**src/rtl/gshare_index_gen_if.sv**
```systemverilog
// -----------------------------------------------------------------------------
// gshare_index_gen_if
// Purpose : bundles the branch-request, resolution and pattern-history-table
//           command signals of the gshare index generator.
// Signals :
//   br_valid/br_pc/br_ready       new branch asking for a prediction
//   res_valid/res_taken/res_ready oldest in-flight branch resolving
//   pht_en/pht_predict/pht_resolve/pht_incr/pht_decr/pht_index
//                                 registered command towards the table
//   outstanding                   number of predicted, unresolved branches
//   err_underflow                 sticky: resolution seen with nothing queued
// Modports: master = branch unit / testbench side, slave = index generator.
// -----------------------------------------------------------------------------
interface gshare_index_gen_if #(
  parameter int W_IND = 4,
  parameter int W_PC  = 32,
  parameter int DEPTH = 4
);
  localparam int W_OUT = $clog2(DEPTH) + 1;

  logic             br_valid;
  logic [W_PC-1:0]  br_pc;
  logic             br_ready;
  logic             res_valid;
  logic             res_taken;
  logic             res_ready;
  logic             pht_en;
  logic             pht_predict;
  logic             pht_resolve;
  logic             pht_incr;
  logic             pht_decr;
  logic [W_IND-1:0] pht_index;
  logic [W_OUT-1:0] outstanding;
  logic             err_underflow;

  modport master (
    output br_valid, br_pc, res_valid, res_taken,
    input  br_ready, res_ready, pht_en, pht_predict, pht_resolve,
           pht_incr, pht_decr, pht_index, outstanding, err_underflow
  );

  modport slave (
    input  br_valid, br_pc, res_valid, res_taken,
    output br_ready, res_ready, pht_en, pht_predict, pht_resolve,
           pht_incr, pht_decr, pht_index, outstanding, err_underflow
  );
endinterface

```
**src/rtl/gshare_index_gen.sv**
```systemverilog
// -----------------------------------------------------------------------------
// gshare_index_gen
// Purpose : front end of the branch predictor. Forms the pattern history table
//           index as PC[W_IND+1:2] XOR global history, issues registered
//           predict/resolve commands to the table, and remembers the index of
//           every in-flight prediction so that its in-order resolution updates
//           the same table entry.
// Ports   :
//   clk  in  rising-edge clock
//   rst  in  asynchronous active-high reset
//   bus  slave modport of gshare_index_gen_if (request, resolution, commands)
// -----------------------------------------------------------------------------
module gshare_index_gen #(
  parameter int W_IND = 4,
  parameter int W_PC  = 32,
  parameter int DEPTH = 4
) (
  input  logic                 clk,
  input  logic                 rst,
  gshare_index_gen_if.slave    bus
);
  localparam int              W_PTR = $clog2(DEPTH);
  localparam int              W_OUT = W_PTR + 1;
  localparam logic [W_OUT-1:0] FULL = W_OUT'(DEPTH);

  logic [W_IND-1:0] r_ghr;
  logic [W_IND-1:0] r_queue [DEPTH];
  logic [W_PTR-1:0] r_wr_ptr;
  logic [W_PTR-1:0] r_rd_ptr;
  logic [W_OUT-1:0] r_count;
  logic             r_pht_en;
  logic             r_pht_predict;
  logic             r_pht_resolve;
  logic             r_pht_incr;
  logic             r_pht_decr;
  logic [W_IND-1:0] r_pht_index;
  logic             r_err_underflow;

  logic             w_empty;
  logic             w_br_ready;
  logic             w_res_acc;
  logic             w_br_acc;
  logic [W_IND-1:0] w_idx;
  logic [W_IND-1:0] w_head;

  assign w_empty    = (r_count == '0);
  // A pending resolution blocks new predictions in the same cycle, so push
  // and pop are mutually exclusive and only one command can be issued.
  assign w_br_ready = (r_count != FULL) & ~bus.res_valid;
  assign w_res_acc  = bus.res_valid & ~w_empty;
  assign w_br_acc   = bus.br_valid & w_br_ready;
  // History is non-speculative: the index uses the GHR as of acceptance.
  assign w_idx      = bus.br_pc[W_IND+1:2] ^ r_ghr;
  assign w_head     = r_queue[r_rd_ptr];

  // Index storage carries no reset; validity is tracked by the pointers.
  always_ff @(posedge clk) begin
    if (w_br_acc) begin
      r_queue[r_wr_ptr] <= w_idx;
    end
  end

  always_ff @(posedge clk or posedge rst) begin
    if (rst) begin
      r_ghr           <= '0;
      r_wr_ptr        <= '0;
      r_rd_ptr        <= '0;
      r_count         <= '0;
      r_pht_en        <= 1'b0;
      r_pht_predict   <= 1'b0;
      r_pht_resolve   <= 1'b0;
      r_pht_incr      <= 1'b0;
      r_pht_decr      <= 1'b0;
      r_pht_index     <= '0;
      r_err_underflow <= 1'b0;
    end else begin
      // Command strobes are single-cycle pulses following an acceptance.
      r_pht_en      <= w_res_acc | w_br_acc;
      r_pht_predict <= w_br_acc;
      r_pht_resolve <= w_res_acc;
      r_pht_incr    <= w_res_acc & bus.res_taken;
      r_pht_decr    <= w_res_acc & ~bus.res_taken;

      if (w_res_acc) begin
        // Pointers are W_PTR wide, so they wrap modulo DEPTH on their own.
        r_rd_ptr    <= r_rd_ptr + W_PTR'(1);
        r_count     <= r_count - W_OUT'(1);
        r_ghr       <= {r_ghr[W_IND-2:0], bus.res_taken};
        r_pht_index <= w_head;
      end else if (w_br_acc) begin
        r_wr_ptr    <= r_wr_ptr + W_PTR'(1);
        r_count     <= r_count + W_OUT'(1);
        r_pht_index <= w_idx;
      end

      if (bus.res_valid && w_empty) begin
        r_err_underflow <= 1'b1;
      end
    end
  end

  assign bus.br_ready      = w_br_ready;
  assign bus.res_ready     = ~w_empty;
  assign bus.pht_en        = r_pht_en;
  assign bus.pht_predict   = r_pht_predict;
  assign bus.pht_resolve   = r_pht_resolve;
  assign bus.pht_incr      = r_pht_incr;
  assign bus.pht_decr      = r_pht_decr;
  assign bus.pht_index     = r_pht_index;
  assign bus.outstanding   = r_count;
  assign bus.err_underflow = r_err_underflow;
endmodule

```
**src/flat_wrapper.sv**
```systemverilog
// flat-port wrapper written by rule: the top's interface ports become plain ports
module gshare_index_gen_flat 
#(
  parameter int W_IND = 4,
  parameter int W_PC  = 32,
  parameter int DEPTH = 4
)
  (clk, rst, bus_br_valid, bus_br_pc, bus_res_valid, bus_res_taken, bus_br_ready, bus_res_ready, bus_pht_en, bus_pht_predict, bus_pht_resolve, bus_pht_incr, bus_pht_decr, bus_pht_index, bus_outstanding, bus_err_underflow);
  gshare_index_gen_if #(.W_IND(W_IND), .W_PC(W_PC), .DEPTH(DEPTH)) bus_i ();
  input  logic clk;
  input  logic rst;
  input wire logic [$bits(bus_i.br_valid)-1:0] bus_br_valid;
  input wire logic [$bits(bus_i.br_pc)-1:0] bus_br_pc;
  input wire logic [$bits(bus_i.res_valid)-1:0] bus_res_valid;
  input wire logic [$bits(bus_i.res_taken)-1:0] bus_res_taken;
  output wire logic [$bits(bus_i.br_ready)-1:0] bus_br_ready;
  output wire logic [$bits(bus_i.res_ready)-1:0] bus_res_ready;
  output wire logic [$bits(bus_i.pht_en)-1:0] bus_pht_en;
  output wire logic [$bits(bus_i.pht_predict)-1:0] bus_pht_predict;
  output wire logic [$bits(bus_i.pht_resolve)-1:0] bus_pht_resolve;
  output wire logic [$bits(bus_i.pht_incr)-1:0] bus_pht_incr;
  output wire logic [$bits(bus_i.pht_decr)-1:0] bus_pht_decr;
  output wire logic [$bits(bus_i.pht_index)-1:0] bus_pht_index;
  output wire logic [$bits(bus_i.outstanding)-1:0] bus_outstanding;
  output wire logic [$bits(bus_i.err_underflow)-1:0] bus_err_underflow;
  assign bus_i.br_valid = bus_br_valid;
  assign bus_i.br_pc = bus_br_pc;
  assign bus_i.res_valid = bus_res_valid;
  assign bus_i.res_taken = bus_res_taken;
  assign bus_br_ready = bus_i.br_ready;
  assign bus_res_ready = bus_i.res_ready;
  assign bus_pht_en = bus_i.pht_en;
  assign bus_pht_predict = bus_i.pht_predict;
  assign bus_pht_resolve = bus_i.pht_resolve;
  assign bus_pht_incr = bus_i.pht_incr;
  assign bus_pht_decr = bus_i.pht_decr;
  assign bus_pht_index = bus_i.pht_index;
  assign bus_outstanding = bus_i.outstanding;
  assign bus_err_underflow = bus_i.err_underflow;
  gshare_index_gen #(.W_IND(W_IND), .W_PC(W_PC), .DEPTH(DEPTH)) u_core (.clk(clk), .rst(rst), .bus(bus_i));
endmodule
```
**config.mk**
```make
export PLATFORM = asap7
export DESIGN_NAME = gshare_index_gen_flat
export DESIGN_NICKNAME = d
export VERILOG_FILES = /design/src/rtl/gshare_index_gen_if.sv /design/src/rtl/gshare_index_gen.sv /design/src/flat_wrapper.sv
export SDC_FILE = /design/constraint.sdc
export NUM_CORES = 1
export LEC_CHECK = 0
export BUFFER_PORTS_ARGS = -buffer_cell BUFx2_ASAP7_75t_R
export CAP_MARGIN = 25
export CORE_MARGIN = 1.5
export CORE_UTILIZATION = 45
export CORNER = TC
export DETAILED_ROUTE_END_ITERATION = 10
export PLACE_DENSITY = 0.74
export SLEW_MARGIN = 20
export SYNTH_ARGS = -nofsm -noshare
export SYNTH_HDL_FRONTEND = slang
export SYNTH_SLANG_ARGS = --single-unit
```
**constraint.sdc**
```tcl
# times in ps, capacitances in fF
create_clock -name clk -period 261 [get_ports clk]
set_input_delay 52.2 -clock clk [delete_from_list [all_inputs] [get_ports clk]]
set_output_delay 52.2 -clock clk [all_outputs]
set_load 5 [all_outputs]
```
==> key figures, run 1 <==
STA
  – Post-route clock skew: 4.90 ps
  – Setup repair after global routing missed its margin: yes
  – Count of pins over their slew limit: 0
  – Final setup violating endpoints: 0
  – Final-layout setup total negative slack: 0 ps
  – Worst slew pin tran: 171 ps
  – Max-Slew Margin vs Limit: 0.465
  – Final Hold Vio Count: 0
  – Highest clock rate: 3930 MHz
  – Final worst-path cycle share: 0.975
  – Final period demand of the worst path: 255 ps
  – Worst setup margin: 6.48 ps

Placement
  – Total of buffers placed on input and output ports: 23
  – Setup WS pre-CTS: 24.0 ps
  – Number of cells after detailed placement: 285
  – DP Area: 30.6 um^2
  – GP Congestion: 0.503
  – Half-perimeter wire length of the detailed placement result: 324 um

Setup path
  – Startpoint of the worst register-to-register path: u_core.bus.outstanding[1]
  – Arrival time of the worst setup path: 202 ps
  – Startpoint-to-endpoint class of the critical path: flip-flop to output port
  – Cells along the critical path: BUFx3 > NAND2x2 > OA21x2 > BUFx6f
  – Startpoint type of the worst setup path: flip-flop
  – Critical path required time: 209 ps
  – Slowest cell delay on critical path: 70 ps
  – Endpoint class of the critical path: output port
  – Cell family contributing the most delay on the critical path: flip-flops
  – CP Launch Point: u_core.bus.outstanding[1]
  – Slowest cell on the critical path: DFFASRHQNx1
  – Largest fanout on the critical path: 2
  – Worst path buffer plus inverter count: 2

Clock tree
  – Htree depth: 2
  – TritonCTS clock tree: done
  – Number of buffers on the longest clock path: 2
  – Clock latency of the later-clocked register in the worst-skew pair: 53 ps
  – Clock root buffer: BUFx2
  – Clock-pin transition on the worst setup and hold timing paths: 33 ps
  – Number of CTS-inserted buffers: 5
  – Sink count of the clock tree: 37

Synthesis
  – XOR/XNOR Fraction of Synth Area: 0.0543
  – Async SR Flop Fraction: 0.568
  – Flip-flop and latch count after synthesis: 37
  – Arithmetic-cell share of the synthesized area counting full adders, half adders and majority gates: 0
  – Number of library cell types mapped by synthesis: 29
  – Cell taking the most area after synthesis: DFFASRHQNx1
  – Number of synthesis warnings: 1
  – Dominant combinational cell family by area after synthesis: simple AND/OR/NAND/NOR gates
  – Per-instance average area after synthesis: 0.141 um^2
  – Synthesized netlist cell count: 190
  – Post-synthesis compound-gate area fraction: 0.174
  – Simple-gate area share of the yosys netlist: 0.196
  – Sequential cell area fraction in the yosys report: 0.470
  – Top cells by area in the synthesized netlist: DFFASRHQNx1 (30%), DFFHQNx1 (17%), AOI21x1 (5.6%), AND3x1 (5.5%), OA211x2 (4.8%)
  – Most instantiated cells after synthesis: INVx1 (29), DFFASRHQNx1 (21), AND3x1 (17), DFFHQNx1 (16)
  – Top-count cell post-synth: INVx1
  – Top cell type's share of synthesized area: 0.296
  – Prevailing post-synth register cell: DFFASRHQNx1
  – Netlist Area Pre-Place: 26.9 um^2

Floorplan
  – Die W: 10.7 um
  – Core Area: 58.0 um^2
  – Ports: 52
  – Total Die Area: 115 um^2
  – Chip height: 10.7 um
  – Number of standard-cell rows in the floorplan: 28
  – Initial Util: 0.464

Routing
  – Final wirelength: 421 um
  – Iteration-0 DRC count of the detailed router: 18
  – Remaining antenna violation count: 0
  – Total length of routed M4 wires: 32 um
  – Post-route M2 wirelength: 168 um
  – Routed length on M3: 202 um
  – DR pass1 iterations: 2
  – Total number of vias: 1710
  – Mean routed wirelength per cell: 1.40 um
  – Number of vias per cell after detailed routing: 5.70
  – Drt drc: 0

Global route
  – Vias in the first global route: 1567
  – Grt total ovfl: 0
  – Pin count of the biggest net entering global routing: 22
  – Total Routing Usage GR: 0.0478
  – First-pass GRT wire length: 685 um

Cells and area
  – Design Area, Final: 32.3 um^2
  – Layout fillers: 325
  – Antenna diode instance count: 0
  – Syn-to-layout area delta: 20.1%
  – Number of standard cells in the final layout excluding fillers: 300
  – Total Nets Final: 280
  – Share of cells above drive strength 1: 0.340

Power and ir drop
  – Total leakage power: 23.0 nW
  – VDD IR max: 4580 uV
  – Ratio of total power to cell area: 27800 nW/um^2

Run
  – Count of max-cap constraint violations: 0

Run status
  – Status: completed

Hold path
  – Worst Min Path Start: bus_res_taken
  – Worst min-delay path category: input pin to flip-flop
==> kinds of logic (layout without fill, tap and decap cells) <==
group,after synthesis,count (layout)
xor+xnor,9,9
compound gates,44,44
simple gates,55,55
flops,37,37
buf+inv,44,78
other cells,1,21
==> flip-flops by register name (all words and copies together), names as in the netlist <==
register / flops
u_core.bus.err_underflow: 1
u_core.bus.outstanding: 3
u_core.bus.pht_decr: 1
u_core.bus.pht_en: 1
u_core.bus.pht_incr: 1
u_core.bus.pht_index: 4
u_core.bus.pht_predict: 1
u_core.bus.pht_resolve: 1
u_core.r_ghr: 4
u_core.r_queue: 16
u_core.r_rd_ptr: 2
u_core.r_wr_ptr: 2
==> layout by cell type, fill, tap and decap left out, types with 6 or more instances in the layout <==
| cell type | count |
|---|---|
| DFFHQNx1 | 16 |
| TIEHIx1 | 21 |
| BUFx2 | 26 |
| AO21x1 | 13 |
| INVx1 | 29 |
| AND3x1 | 17 |
| NOR2x1 | 6 |
| NAND2x1 | 12 |
| BUFx3 | 15 |
| AOI21x1 | 13 |
| DFFASRHQNx1 | 21 |
| OA211x2 | 11 |
==> power by group <==
group          internal, mW  leakage, nW  switching [mW]
logic                 0.217         14.5           0.227
clock network        0.0551         1.02          0.0542
registers             0.285         7.42          0.0604
total                 0.557         23.0           0.341
==> cell type report <==
type,instances,area (um^2),share of cell area
repair buffers,39,3.32,0.103
clock buffers,8,0.846,0.0262
well taps,56,1.63,0.0506
flip-flops and latches,37,12.6,0.391
tie cells,21,0.919,0.0285
multi-input cells,108,11.5,0.356
inverters,31,1.44,0.0447
==> metrics by stage <==
step / power (mW) / hold slack [ps] / util
after floorplan: 0.711 / 52.3 / -
after global placement: 0.760 / 54.3 / 0.527
after detailed placement: 0.765 / 55.6 / 0.527
after CTS: 0.894 / 6.56 / 0.553
after global routing: 0.930 / 2.98 / 0.557
final: 0.898 / 7.18 / 0.557
==> repair_timing <==
action | 4_1_cts | 5_1_grt
setup buffers | 7 | 1
pin swaps | 1 | 1
gates resized for setup | 4 | 4
endpoints found under the setup margin | 2 | 2
hold buffers | 0 | 0
==> routing by layer <==
layer,vias to the layer above,part of all wire,track usage
M1,694,-,-
M2,926,0.40,0.100
M3,70,0.48,0.0947
M4,20,0.076,0.0158
M5,0,0.040,0.0234
M6,0,0,0
M7,-,0,0
==> worst paths after layout <==
kind | endpoint | slack (ps) | cells after the start
max | bus_br_ready | 6 | 4
min | u_core.bus.pht_decr | 7 | 2
max reg2reg | u_core.r_wr_ptr[1] | 15 | 6
min reg2reg | u_core.bus.err_underflow | 53 | 1
max in group asynchronous | u_core.r_wr_ptr[1] | 194 | 2
min in group asynchronous | u_core.bus.outstanding[0] | 34 | 2
Power figures use the tool's default switching activity.
==> run 2, diff against run 1 <==
CTS_BUF_LIST = BUFx16f_ASAP7_75t_R   (was not set)
==> key figures, run 2 (synthesis results as in run 1) <==
Clock tree
  – Number of buffers on the longest clock path: 2 (unchanged)
  – Clock root buffer: BUFx16f
  – Hold buffer count at cts: 0 (unchanged)
  – Clock latency of the later-clocked register in the worst-skew pair: 40 ps (-13 ps)
  – TritonCTS clock tree: done
  – Clock-pin transition on the worst setup and hold timing paths: 10 ps (-23 ps)
  – Number of CTS-inserted buffers: 5 (unchanged)
  – Htree depth: 2 (unchanged)
  – Sink count of the clock tree: 37 (unchanged)

Global route
  – Pin count of the biggest net entering global routing: 22 (unchanged)
  – Grt total ovfl: 0 (unchanged)
  – First-pass GRT wire length: 672 um (-1.9%)
  – Total Routing Usage GR: 0.0468 (-0.000940)
  – Vias in the first global route: 1548 (-1.2%)

STA
  – Count of pins over their slew limit: 0 (unchanged)
  – Worst slew pin tran: 170 ps (-0.774 ps)
  – Final setup violating endpoints: 0 (unchanged)
  – Final-layout setup total negative slack: 0 ps (unchanged)
  – Post-route clock skew: 2.49 ps (-2.42 ps)
  – Final Hold Vio Count: 0 (unchanged)
  – Highest clock rate: 3960 MHz (+0.81%)
  – Worst setup margin: 8.53 ps (+2.05 ps)
  – Final worst-path cycle share: 0.967 (-0.00785)
  – Setup repair after global routing missed its margin: no
  – Max-Slew Margin vs Limit: 0.468 (+0.00242)
  – Final period demand of the worst path: 252 ps (-2.05 ps)

Setup path
  – Slowest cell on the critical path: DFFASRHQNx1
  – Startpoint type of the worst setup path: flip-flop
  – Cell family contributing the most delay on the critical path: buffers and inverters
  – Endpoint class of the critical path: output port
  – Instance count on the critical path: 4 (unchanged)
  – Arrival time of the worst setup path: 200 ps (-2 ps)
  – Slowest cell delay on critical path: 63 ps (-7 ps)
  – Worst path buffer plus inverter count: 4 (+2)
  – Startpoint-to-endpoint class of the critical path: flip-flop to output port
  – Largest fanout on the critical path: 4 (+2)
  – Cells along the critical path: BUFx3 > BUFx3 > INVx1 > BUFx3
  – Most repeated library cell on the critical path: BUFx3
  – Critical path required time: 209 ps (about the same)
  – R2R depth: 6 (unchanged)

Cells and area
  – Antenna diode instance count: 0 (unchanged)
  – Syn-to-layout area delta: 20.9%
  – Total Nets Final: 274 (-2.1%)
  – Register with the highest flop count: u_core.r_queue
  – Layout fillers: 323 (-0.62%)
  – Top library cells by usage in the layout, fill and taps aside: INVx1 (30), BUFx2 (21), DFFASRHQNx1 (21), TIEHIx1 (21), AND3x1 (17)
  – Number of flip-flops under the largest register name: 16 (unchanged)
  – Share of cells above drive strength 1: 0.315 (-0.0250)
  – Area taken by multi-input logic gates: 11.4 um^2 (-0.51%)
  – Area taken by flip-flops and latches: 12.6 um^2 (unchanged)
  – Number of standard cells in the final layout excluding fillers: 294 (-2.0%)
  – Most common library cell in the layout ignoring fill and taps: INVx1

Hold path
  – Worst min-delay path category: input pin to flip-flop
  – WHS Path Cells: 2 (unchanged)

Routing
  – Post-route M2 wirelength: 160 um (-4.8%)
  – Final wirelength: 411 um (-2.4%)
  – Number of vias per cell after detailed routing: 5.69 (-0.23%)
  – Total number of vias: 1672 (-2.2%)
  – Remaining antenna violation count: 0 (unchanged)
  – Routed length on M3: 199 um (-1.5%)
  – Iteration-0 DRC count of the detailed router: 15 (-3)
  – Drt drc: 0 (unchanged)
  – Total length of routed M4 wires: 34 um (+6.3%)
  – Mean routed wirelength per cell: 1.40 um (-0.38%)
  – DR pass1 iterations: 3 (+1)

Run status
  – Status: completed

Floorplan
  – Total Die Area: 115 um^2 (unchanged)
  – Ports: 52 (unchanged)
  – Number of standard-cell rows in the floorplan: 28 (unchanged)
  – Die W: 10.7 um (unchanged)
  – Chip height: 10.7 um (unchanged)
  – Core Area: 58.0 um^2 (unchanged)
  – Initial Util: 0.464 (unchanged)

Placement
  – Total of buffers placed on input and output ports: 23 (unchanged)
  – Number of cells after detailed placement: 285 (unchanged)
  – Half-perimeter wire length of the detailed placement result: 324 um (unchanged)
  – Setup WS pre-CTS: 24.0 ps (unchanged)
  – GP Congestion: 0.503 (unchanged)

Run
  – Count of max-cap constraint violations: 0 (unchanged)

Power and ir drop
  – Ratio of total power to cell area: 29800 nW/um^2 (+7.2%)
  – VDD IR max: 6350 uV (+39%)
  – Total leakage power: 23.5 nW (+2.5%)
-- run 2: metrics by stage --
stage / cell area, um^2 / total power, mW / hold slack, ps / utilization
6_report: 32.5 / 0.969 / 28.2 / 0.561
5_1_grt: 32.5 / 1.00 / 27.4 / 0.561
4_1_cts: 32.5 / 0.974 / 27.3 / 0.560
3_5_place_dp: 30.6 / 0.765 / 55.6 / 0.527
3_3_place_gp: 30.6 / 0.760 / 54.3 / 0.527
2_1_floorplan: 27.7 / 0.711 / 52.3 / -
-- run 2: power by group --
group	switching [mW]	total [mW]	internal, mW	leakage [nW]
clock	0.0671	0.202	0.135	2.69
combinational	0.218	0.416	0.198	13.4
sequential	0.0630	0.352	0.289	7.42
total	0.348	0.969	0.622	23.5
-- run 2: path summary, 6_finish.rpt --
kind                                      startpoint                   endpoint  slack (ps)
setup / recovery           u_core.bus.outstanding[0]         bus_outstanding[0]           9
hold / removal                         bus_res_taken        u_core.bus.pht_decr          28
setup reg to reg           u_core.bus.outstanding[1]         u_core.r_wr_ptr[1]          18
hold reg to reg             u_core.bus.err_underflow   u_core.bus.err_underflow          55
max in group asynchronous                        rst            u_core.r_ghr[2]         177
min in group asynchronous                        rst  u_core.bus.outstanding[0]          53
-- run 2: cell type report --
| type | instances | share of cell area |
|---|---|---|
| clock buffers | 5 | 0.0493 |
| clock inverters | 3 | 0.00493 |
| inverters | 31 | 0.0444 |
| multi-input cells | 108 | 0.351 |
| flip-flops and latches | 37 | 0.389 |
| well taps | 56 | 0.0502 |
| tie cells | 21 | 0.0283 |
| repair buffers | 33 | 0.0830 |
-- run 2: per-layer routing --
| layer | vias to the layer above | part of all wire | GRT usage |
|---|---|---|---|
| M7 | - | 0 | 0 |
| M6 | 0 | 0 | 0 |
| M5 | 0 | 0.039 | 0.0223 |
| M4 | 17 | 0.083 | 0.0158 |
| M3 | 76 | 0.48 | 0.0936 |
| M2 | 897 | 0.39 | 0.0976 |
| M1 | 682 | - | - |
-- run 2: what timing repair did --
| item | in CTS | in global routing |
|---|---|---|
| gates resized for setup | 2 | 1 |
| pin swaps | 0 | 0 |
| hold endpoints to repair | 0 | 0 |
| setup endpoints to repair | 1 | 1 |
| setup buffers | 2 | 0 |
==> run 3, diff against run 2 <==
REMOVE_ABC_BUFFERS = 1   (was not set)
==> key figures, run 3 (synthesis results as in run 1) <==
Placement
  – DP Area: 30.6 um^2 (unchanged)
  – Half-perimeter wire length of the detailed placement result: 322 um (-0.56%)
  – GP Congestion: 0.498 (-0.93%)
  – Total of buffers placed on input and output ports: 23 (unchanged)

Cells and area
  – Layout fillers: 309 (-4.3%)
  – Number of flip-flops under the largest register name: 16 (unchanged)
  – Share of cells above drive strength 1: 0.320 (+0.00438)
  – Register with the highest flop count: u_core.r_queue
  – Design Area, Final: 32.8 um^2 (+0.94%)
  – Total Nets Final: 277 (+1.1%)
  – Antenna diode instance count: 0 (unchanged)
  – Share of the core filled with cells: 0.566 (+0.00528)
  – Most common library cell in the layout ignoring fill and taps: INVx1
  – Top library cells by usage in the layout, fill and taps aside: INVx1 (31), BUFx2 (21), DFFASRHQNx1 (21), TIEHIx1 (21), AND3x1 (17)
  – Syn-to-layout area delta: 22.1%

Setup path
  – Startpoint-to-endpoint class of the critical path: flip-flop to output port
  – Worst path buffer plus inverter count: 4 (unchanged)
  – Cells along the critical path: BUFx3 > BUFx3 > INVx1 > BUFx3
  – R2r setup slk: 27 ps (+9 ps)
  – R2R depth: 6 (unchanged)
  – Startpoint type of the worst setup path: flip-flop
  – Most repeated library cell on the critical path: BUFx3
  – Slowest cell on the critical path: DFFASRHQNx1
  – Reg2Reg Capture Point: u_core.bus.pht_index[0]
  – Arrival time of the worst setup path: 199 ps (-2 ps)
  – Endpoint class of the critical path: output port
  – Slowest cell delay on critical path: 62 ps (about the same)
  – Cell family contributing the most delay on the critical path: buffers and inverters
  – Startpoint of the worst register-to-register path: u_core.bus.outstanding[1]
  – Critical path required time: 209 ps (about the same)
  – Largest fanout on the critical path: 4 (unchanged)

Power and ir drop
  – Design Power: 973 uW (+0.39%)
  – P_sw: 348 uW (+0.13%)
  – Total leakage power: 24.0 nW (+2.2%)
  – Ratio of total power to cell area: 29700 nW/um^2 (-0.55%)
  – Clk network pwr share: 0.206 (-0.002)
  – Combinational cell fraction of total power: 0.435 (+0.006)
  – Switch share: 0.358 (-0.000915)
  – Internal power contribution: 625 uW (+0.53%)
  – VDD IR max: 7980 uV (+26%)
  – Share of power burned in registers: 0.359 (-0.004)

Clock tree
  – Number of CTS-inserted buffers: 5 (unchanged)
  – Htree depth: 2 (unchanged)
  – Clock-pin transition on the worst setup and hold timing paths: 10 ps (about the same)
  – Hold buffer count at cts: 0 (unchanged)
  – TritonCTS clock tree: done
  – Sink count of the clock tree: 37 (unchanged)
  – Clock latency of the later-clocked register in the worst-skew pair: 39 ps (about the same)
  – Number of buffers on the longest clock path: 2 (unchanged)
  – Clock root buffer: BUFx16f

Routing
  – Final wirelength: 420 um (+2.2%)
  – Mean routed wirelength per cell: 1.41 um (+1.2%)
  – Total number of vias: 1649 (-1.4%)
  – Drt drc: 0 (unchanged)
  – Routed length on M3: 204 um (+2.5%)
  – Number of vias per cell after detailed routing: 5.55 (-2.4%)
  – DR pass1 iterations: 4 (+1)
  – Post-route M2 wirelength: 168 um (+5.0%)
  – Iteration-0 DRC count of the detailed router: 73 (+58)
  – Total length of routed M4 wires: 33 um (-2.9%)
  – Remaining antenna violation count: 0 (unchanged)

Hold path
  – Worst Min Path Start: bus_res_taken
  – WHS Path Cells: 2 (unchanged)
  – Worst min-delay path category: input pin to flip-flop
  – Capture endpoint of the worst hold path: u_core.bus.pht_decr

Global route
  – Total Routing Usage GR: 0.0498 (+0.00295)
  – First-pass GRT wire length: 714 um (+6.3%)
  – Vias in the first global route: 1625 (+5.0%)
  – Pin count of the biggest net entering global routing: 22 (unchanged)
  – Grt total ovfl: 0 (unchanged)

STA
  – Post-route clock skew: 2.52 ps (+0.0334 ps)
  – Final-layout worst hold slack: 27.8 ps (-0.410 ps)
  – Final-layout setup total negative slack: 0 ps (unchanged)
  – Setup repair after global routing missed its margin: no
  – Worst slew pin tran: 174 ps (+3.62 ps)
  – Final Hold Vio Count: 0 (unchanged)
  – Highest clock rate: 3990 MHz (+0.65%)
  – Final setup violating endpoints: 0 (unchanged)
  – Max-Slew Margin vs Limit: 0.456 (-0.0113)
  – Final period demand of the worst path: 251 ps (-1.64 ps)
  – Final worst-path cycle share: 0.961 (-0.00629)
  – Count of pins over their slew limit: 0 (unchanged)

Run status
  – Status: completed

Floorplan
  – Initial Util: 0.464 (unchanged)
  – Total Die Area: 115 um^2 (unchanged)
  – Chip height: 10.7 um (unchanged)
  – Number of standard-cell rows in the floorplan: 28 (unchanged)
  – Core Area: 58.0 um^2 (unchanged)
  – Die W: 10.7 um (unchanged)
  – Ports: 52 (unchanged)

Run
  – Count of max-cap constraint violations: 0 (unchanged)
==> run 3: per-layer routing <==
metal / GRT usage / share of wire / vias up
M1: - / - / 688
M2: 0.103 / 0.40 / 881
M3: 0.0985 / 0.49 / 66
M4: 0.0201 / 0.079 / 14
M5: 0.0227 / 0.031 / 0
M6: 0 / 0 / 0
M7: 0 / 0 / -
==> run 3: worst max-delay path by stage <==
| stage | from | end | slack, ps | cells after the start |
|---|---|---|---|---|
| final | u_core.bus.outstanding[0] | bus_outstanding[0] | 10 | 4 |
| after global routing | u_core.bus.outstanding[0] | bus_outstanding[0] | 2 | 4 |
| after CTS | u_core.bus.outstanding[2] | bus_res_ready | 1 | 4 |
| after detailed placement | bus_res_valid | u_core.bus.pht_index[0] | 20 | 6 |
| after global placement | bus_res_valid | u_core.bus.pht_index[0] | 21 | 6 |
| after floorplan | u_core.bus.outstanding[1] | u_core.bus.outstanding[0] | -22 | 4 |
==> run 3: per-stage QoR <==
step	setup slack (ps)	cells
after global routing	1.52	297
after global placement	21.1	285
final	10.2	297
after floorplan	-22.2	197
after CTS	0.996	295
after detailed placement	20.0	285
==> run 3: timing repair <==
| item | 4_1_cts | 5_1_grt |
|---|---|---|
| cloned | 0 | 0 |
| gates resized for setup | 2 | 2 |
| setup buffers | 2 | 3 |
| setup endpoints to repair | 1 | 3 |
==> run 3: power groups by stage <==
stage	clock, mW	sequential (mW)	combinational (mW)
detailed placement	0	0.352	0.412
finish	0.201	0.349	0.423
global placement	0	0.351	0.409
floorplan	0	0.372	0.307
CTS	0.202	0.349	0.424
global route	0.207	0.355	0.444
==> run 3: area by class of cell <==
type	count	area [um^2]	area share
Clock buffer	5	1.60	0.0489
Clock inverter	3	0.146	0.00444
Sequential cell	37	12.6	0.385
Timing Repair Buffer	36	3.02	0.0920
Inverter	31	1.44	0.0440
Tie cell	21	0.919	0.0280
Tap cell	56	1.63	0.0498
Multi-Input combinational cell	108	11.4	0.348
